==> src/rtl/hazard_scoreboard.sv <==
// Scoreboard-based hazard and forwarding controller: tracks DEPTH in-flight destinations
// after ID, decides stalls and per-operand forward selects, and counts stalls/forwards.
module hazard_scoreboard #(
    parameter int REG_AW   = 5,
    parameter int DEPTH    = 3,
    parameter int LOAD_LAT = 1,
    parameter int CNT_W    = 16,
    parameter int SEL_W    = 2
) (
    input  logic              clk,
    input  logic              rst,
    input  logic              forwarding,
    input  logic              stalling,
    input  logic              issue_valid,
    input  logic [REG_AW-1:0] issue_rs,
    input  logic [REG_AW-1:0] issue_rt,
    input  logic              issue_uses_rs,
    input  logic              issue_uses_rt,
    input  logic [REG_AW-1:0] issue_rd,
    input  logic              issue_reg_write,
    input  logic              issue_is_load,
    input  logic              flush,
    output logic              stall_out,
    output logic [SEL_W-1:0]  fwd_rs_sel,
    output logic [SEL_W-1:0]  fwd_rt_sel,
    output logic [CNT_W-1:0]  stall_count,
    output logic [CNT_W-1:0]  fwd_count
);

    typedef struct packed {
        logic             haz;
        logic [SEL_W-1:0] sel;
    } src_res_t;

    logic [DEPTH-1:0]  vld_q;
    logic [DEPTH-1:0]  ld_q;
    logic [REG_AW-1:0] dst_q [DEPTH];
    logic [CNT_W-1:0]  stall_cnt_q, stall_cnt_d;
    logic [CNT_W-1:0]  fwd_cnt_q, fwd_cnt_d;
    logic              slot0_vld_d;
    src_res_t          rs_res, rt_res;

    // Walk oldest to youngest so the youngest match is the one left standing.
    function automatic src_res_t resolve(input logic [REG_AW-1:0] s, input logic used);
        src_res_t r;
        logic     hit;
        logic     rdy;
        int       pos;
        r   = '0;
        hit = 1'b0;
        rdy = 1'b0;
        pos = 0;
        for (int p = DEPTH - 1; p >= 0; p--) begin
            if (used && (s != '0) && vld_q[p] && (dst_q[p] == s)) begin
                hit = 1'b1;
                pos = p;
                rdy = ld_q[p] ? (p >= LOAD_LAT) : 1'b1;
            end
        end
        if (hit) begin
            if (!forwarding || !rdy) r.haz = 1'b1;
            else                     r.sel = SEL_W'(pos + 1);
        end
        return r;
    endfunction

    function automatic logic [CNT_W-1:0] sat_inc(input logic [CNT_W-1:0] c);
        return (&c) ? c : c + 1'b1;
    endfunction

    always_comb begin
        rs_res      = resolve(issue_rs, issue_uses_rs);
        rt_res      = resolve(issue_rt, issue_uses_rt);
        fwd_rs_sel  = rs_res.sel;
        fwd_rt_sel  = rt_res.sel;
        stall_out   = stalling & issue_valid & ~flush & (rs_res.haz | rt_res.haz);
        slot0_vld_d = issue_valid & issue_reg_write & (issue_rd != '0) & ~stall_out & ~flush;
        stall_cnt_d = stall_out ? sat_inc(stall_cnt_q) : stall_cnt_q;
        fwd_cnt_d   = ((|fwd_rs_sel) | (|fwd_rt_sel)) ? sat_inc(fwd_cnt_q) : fwd_cnt_q;
    end

    // Valid bits and counters carry reset; slot payload only matters when valid.
    always_ff @(posedge clk or negedge rst) begin
        if (!rst) begin
            vld_q       <= '0;
            stall_cnt_q <= '0;
            fwd_cnt_q   <= '0;
        end else begin
            for (int p = DEPTH - 1; p >= 1; p--) vld_q[p] <= vld_q[p-1];
            vld_q[0]    <= slot0_vld_d;
            stall_cnt_q <= stall_cnt_d;
            fwd_cnt_q   <= fwd_cnt_d;
        end
    end

    always_ff @(posedge clk) begin
        for (int p = DEPTH - 1; p >= 1; p--) begin
            dst_q[p] <= dst_q[p-1];
            ld_q[p]  <= ld_q[p-1];
        end
        dst_q[0] <= issue_rd;
        ld_q[0]  <= issue_is_load;
    end

    assign stall_count = stall_cnt_q;
    assign fwd_count   = fwd_cnt_q;

endmodule

==> config.mk <==
export PLATFORM = ihp-sg13g2
export DESIGN_NAME = hazard_scoreboard
export DESIGN_NICKNAME = d
export VERILOG_FILES = /design/src/rtl/hazard_scoreboard.sv
export SDC_FILE = /design/constraint.sdc
export NUM_CORES = 1
export LEC_CHECK = 0
export BUFFER_PORTS_ARGS = -buffer_cell sg13g2_buf_4
export CORE_MARGIN = 20
export CORE_UTILIZATION = 59
export DETAILED_ROUTE_END_ITERATION = 8
export PLACE_DENSITY = 0.87
export SLEW_MARGIN = 40
export SYNTH_ARGS = -nofsm -noshare
export SYNTH_HDL_FRONTEND = slang
export SYNTH_SLANG_ARGS = --single-unit
export TNS_END_PERCENT = 1
==> constraint.sdc <==
create_clock -name clk -period 3.11 [get_ports clk]
set_input_delay 0.1555 -clock clk [delete_from_list [all_inputs] [get_ports clk]]
set_output_delay 0.1555 -clock clk [all_outputs]
set_load 0.03 [all_outputs]
# --- Word level (Yosys, flattened, before mapping) ---
# Memory sizes are Yosys's and may differ from the RTL's.
# Index checks and enable logic that the tools add are counted.
word_totals:
  latch_bits: 0
  n_memories: 1
  register_bits: 36
  ram_bits: 15
  romBits: 0
  elab_cells: 77
mem_list:
  columns: ["name", "words", "word_bits", "rd", "rd_ports_with_merged_regs", "wr", "line", "text"]
  rows:
  - ["dst_q", 3, 5, 3, 0, 3, "37", "logic [REG_AW-1:0] dst_q [DEPTH];"]
classes:
  mul: 0
  n_div: 0
  n_reduce_logical: 28
  bitwise_logic: 13
  n_addsub: 4
  n_mux: 21
  magnitude_cmp: 0
  n_shift: 0
  n_eq_ne: 6
ops:
  columns: ["op", "n"]
  rows:
  - ["16-bit by 1-bit adder with 16-bit output, second input constant", 2]
  - ["16-bit AND reduction", 2]
  - ["5-bit equality test", 6]
  - ["2-bit two-way mux", 8]
  - ["5-bit nonzero test", 3]
  - ["1-bit logical AND", 14]
  - ["1-bit two-way mux", 11]
  - ["1-bit AND", 7]
  - ["3-bit two-way mux", 2]
  - ["2-bit adder, second input constant", 2]
  - ["1-bit NOT", 4]
  - ["2-bit AND reduction", 2]
  - ["2-bit OR reduction", 2]
  - ["1-bit zero test", 3]
  - ["1-bit logical OR", 2]
  - ["1-bit OR", 2]

# --- Longest topological paths before layout ---
depth:
  depth_word: 16
  depth_mapped: 9
  ltp_nobuf: 7

# --- Least setup slack after synthesis ---
# OpenSTA, ideal clock, no wires.
synth_timing:
  path_kind: "flip-flop to flip-flop"
  startpoint: "register fwd_cnt_q[0] (netlist: fwd_count[0])"
  endpoint: "register fwd_cnt_q[10] (netlist: fwd_count[10])"
  n_path_buf: 1
  setup_time_ps: 128
  slack_ps: 1601
  required_time_ps: 2982
  arrival_ps: 1381
  period_less_slack_ps: 1509
  stages_incl_launch_ff: 9
  cell_sequence: "dfrbpq_1 and4_1 and3_2 and3_1 and4_2 nand3_1 buf_4 nand4_1 xnor2_1"
synth_via:
  elab_chain_len: 3
synth_lines:
  columns: ["element", "line", "text"]
  rows:
  - ["start, declared", "39", "logic [CNT_W-1:0] fwd_cnt_q, fwd_cnt_d;"]
  - ["start signal, assigned", "92", "fwd_cnt_q <= fwd_cnt_d;"]
  - ["parallel branches: the longest is 3 deep, another holds 16-bit by 1-bit adder with 16-bit output", null, null]
# Several ways; the timed one is not identified.
# A chain may end at the register's enable or synchronous reset.

==> summary.md <==
| Metric | Value |
|---|---|
| Die height | 129 um |
| Commonest cells after routing, fill and taps aside | buf_4, dfrbpq_1, xor2_1, nand2_1, inv_1 |
| Largest family of logic cells by synthesized area | simple AND/OR/NAND/NOR gates |
| GPL Wtd Cong | 0.527 |
| CTS max path bufs | 2 |
| Area share of xor/xnor cells in the synthesized design | 15.2% |
| H-tree level count | 3 |
| Slowest cell on crit path | a221oi_1 |
| Initial Util | 63.4% |
| Synth area leaders | dfrbpq_1, xor2_1, xnor2_1, nand2_1, nand3_1 |
| Area Growth Syn to Fin | 26.1% |
| Endpoints failing setup | 0 |
| Global route overflow | 0 |
| Critical R2R Launch | dst_q[0][2]$_DFF_P_ |
| Register area share after synthesis | 53.3% |
| Simple-Gate Fraction of Synth Area | 22.0% |
| DPL Wire Length | 7070 um |
| Final Hold Viols | 0 |
| Metal2 Routed Length | 4640 um |
| Worst Path Max Fanout | 8 |
| Worst Max-Slew Pin Slew | 297 ps |
| GRT Total Usage | 7.86% |
| Crit Path Category | register to register |
| Max Cap Violations | 0 |
| Net count, final | 371 |
| CP endpoint kind | register |
| Leak Pwr | 135 nW |
| Peak Freq | 0.519 GHz |
| Global-route wire length before repair | 14300 um |
| Clk sink count | 51 |
| Final setup TNS | 0 ps |
| Hold Slack | 75.4 ps |
| Rel. slew slack | 88.1% |
| Initial DRC count | 91 |
| CP dominant cell by count | buf_1 |
| CP Buf/Inv Count | 2 |
| Width of the die | 129 um |
| Arr. time, crit path | 2030 ps |
| WL Metal3 | 4050 um |
| YS warnings | 2 |
| Tapcells inserted | 0 |
| Mapped Area | 4680 um^2 |
| Vias per cell | 5.93 |
| Max IR drop VDD | 1.06 mV |
| Largest delay share family, worst path | simple AND/OR/NAND/NOR gates |
| Port Buf Inserts | 61 |
| I/O pin cnt | 62 |
| Synthesized area per cell | 18.8 um^2 |
| Slowest cell delay on critical path | 250 ps |
| HP Class | input port to register |
| Router iterations before antenna repair | 4 |
| Final Skew | 4.68 ps |
| Number of global-route vias before repair | 2191 |
| CP cell instances | or2_1, a221oi_1, a22oi_1, nand3_1, nand4_1, buf_1, buf_1, nor4_1, xnor2_1 |
| Pins Over Slew Limit | 0 |
| Fin crit period | 1930 ps |
| DR WL Metal4 | 226 um |
| Startpoint types | register |
| Mux cell area share after synthesis | 1.55% |
| Clock root buffer master | buf_4 |
| ANT cells | 0 |
| Layout cell share with drive strength beyond 1 | 21.5% |
| Synth Instances | 249 |
| Power density cells | 208 nW/um^2 |
| Hold_buf cts | 4 |
| Post-synth top area share | 53.3% |
| Outcome | finished, final reports clean |
| CTS resizes | 0 |
| CP startpoint | dst_q[0][2]$_DFF_P_ |
| Core ar. | 7380 um^2 |
| Crit path required time | 3210 ps |
| Total setup buffers inserted after CTS | 0 |
| Clock latency on the worst-skew pair | 240 ps |
| Pin count of the biggest net entering global routing | 9 |
| Residual DRC count | 0 |
| Vias | 2069 |
| Commonest non-fill, non-tap cell in the layout | buf_4 |
| CTS tree | built |
| Period utilisation layout | 62.0% |
| Routed WL | 8910 um |
| Max-fanout violation count | 0 |
| Yosys reg bits | 51 |
| Hold Crit Start | issue_reg_write |
| Wire per inst | 25.5 um |
| Compound-Gate Fraction of Synth Area | 3.79% |
| Unique masters post-synth | 31 |
| RSZ-0062 raised after global routing | no |
| Antenna violations before repair | 0 |
| Worst-path clk slew | 50 ps |
| Die area | 16700 um^2 |
| Num rows | 22 |
| Yosys top cell by area | dfrbpq_1 |
| Number of nets with antenna violations after routing | 0 |
| TritonCTS Buffers | 9 |
synth_stat cells (all sizes together):
cell type	count
a21o	1
a21oi	3
a221oi	6
a22oi	3
and2	4
and3	4
and4	4
buf	6
dfrbpq	51
inv	16
mux2	4
nand2	26
nand2b	4
nand3	15
nand3b	2
nand4	11
nor2	4
nor2b	3
nor3	10
nor4	12
o21ai	2
or2	8
tiehi	1
xnor2	18
xor2	31
where the power goes:
part,internal (W),switching [W],total (W)
combinational,0.0000421,0.0000406,0.0000827
sequential,0.000881,0.0000120,0.000893
clock,0.000111,0.000141,0.000253
cell families (layout without fill, tap and decap cells):
| group | after synthesis | count (layout) |
|---|---|---|
| multiplexers | 4 | 4 |
| buffers and inverters | 22 | 107 |
| AO/OA/AOI/OAI | 15 | 15 |
| flip-flops | 51 | 51 |
| AND/OR/NAND/NOR | 107 | 107 |
| XOR/XNOR | 49 | 49 |
| other | 1 | 16 |
sequential cells by signal, summed over array words and instances (netlist names):
name / flops
dst_q: 15
fwd_count: 16
ld_q: 1
stall_count: 16
vld_q: 3
final cells by class:
type | instances | area, um^2
Sequential cell | 51 | 2500
Multi-Input combinational cell | 175 | 1990
Fill cell | 288 | 1480
Timing Repair Buffer | 77 | 1060
Clock buffer | 9 | 131
Tie cell | 16 | 116
Inverter | 16 | 87.1
Clock inverter | 5 | 27.2
stage by stage:
stage | worst slack, ps | power, W | utilization, % | instance area, um^2 | std cells
2_1_floorplan | 1600 | 0.000936 | - | 4790 | 264
3_3_place_gp | 1390 | 0.000979 | 76.6 | 5650 | 329
3_5_place_dp | 1280 | 0.000981 | 76.6 | 5650 | 329
4_1_cts | 1250 | 0.00123 | 79.6 | 5880 | 347
5_1_grt | 1080 | 0.00126 | 80.0 | 5910 | 349
6_report | 1180 | 0.00123 | 80.0 | 5910 | 349
path summary, 6_finish.rpt:
| path | slack [ps] | end | cells past startpoint |
|---|---|---|---|
| max in group asynchronous | 2460 | fwd_count[8]$_DFFE_PN0P_ | 3 |
| min reg2reg | 240 | dst_q[0][9]$_DFF_P_ | 0 |
| min | 80 | vld_q[0]$_DFF_PN0_ | 2 |
| min in group asynchronous | 130 | fwd_count[4]$_DFFE_PN0P_ | 1 |
| max | 1180 | stall_count[3]$_DFFE_PN0P_ | 9 |
| max reg2reg | 1180 | stall_count[3]$_DFFE_PN0P_ | 9 |
per-layer routing:
| layer | vias up | global-route usage, % | share of wire (%) |
|---|---|---|---|
| Metal1 | 1080 | - | - |
| Metal5 | - | 0 | 0 |
| Metal4 | 0 | 0.0860 | 2.5 |
| Metal2 | 940 | 19.9 | 52 |
| Metal3 | 49 | 12.4 | 45 |
Power figures use the tool's default switching activity.
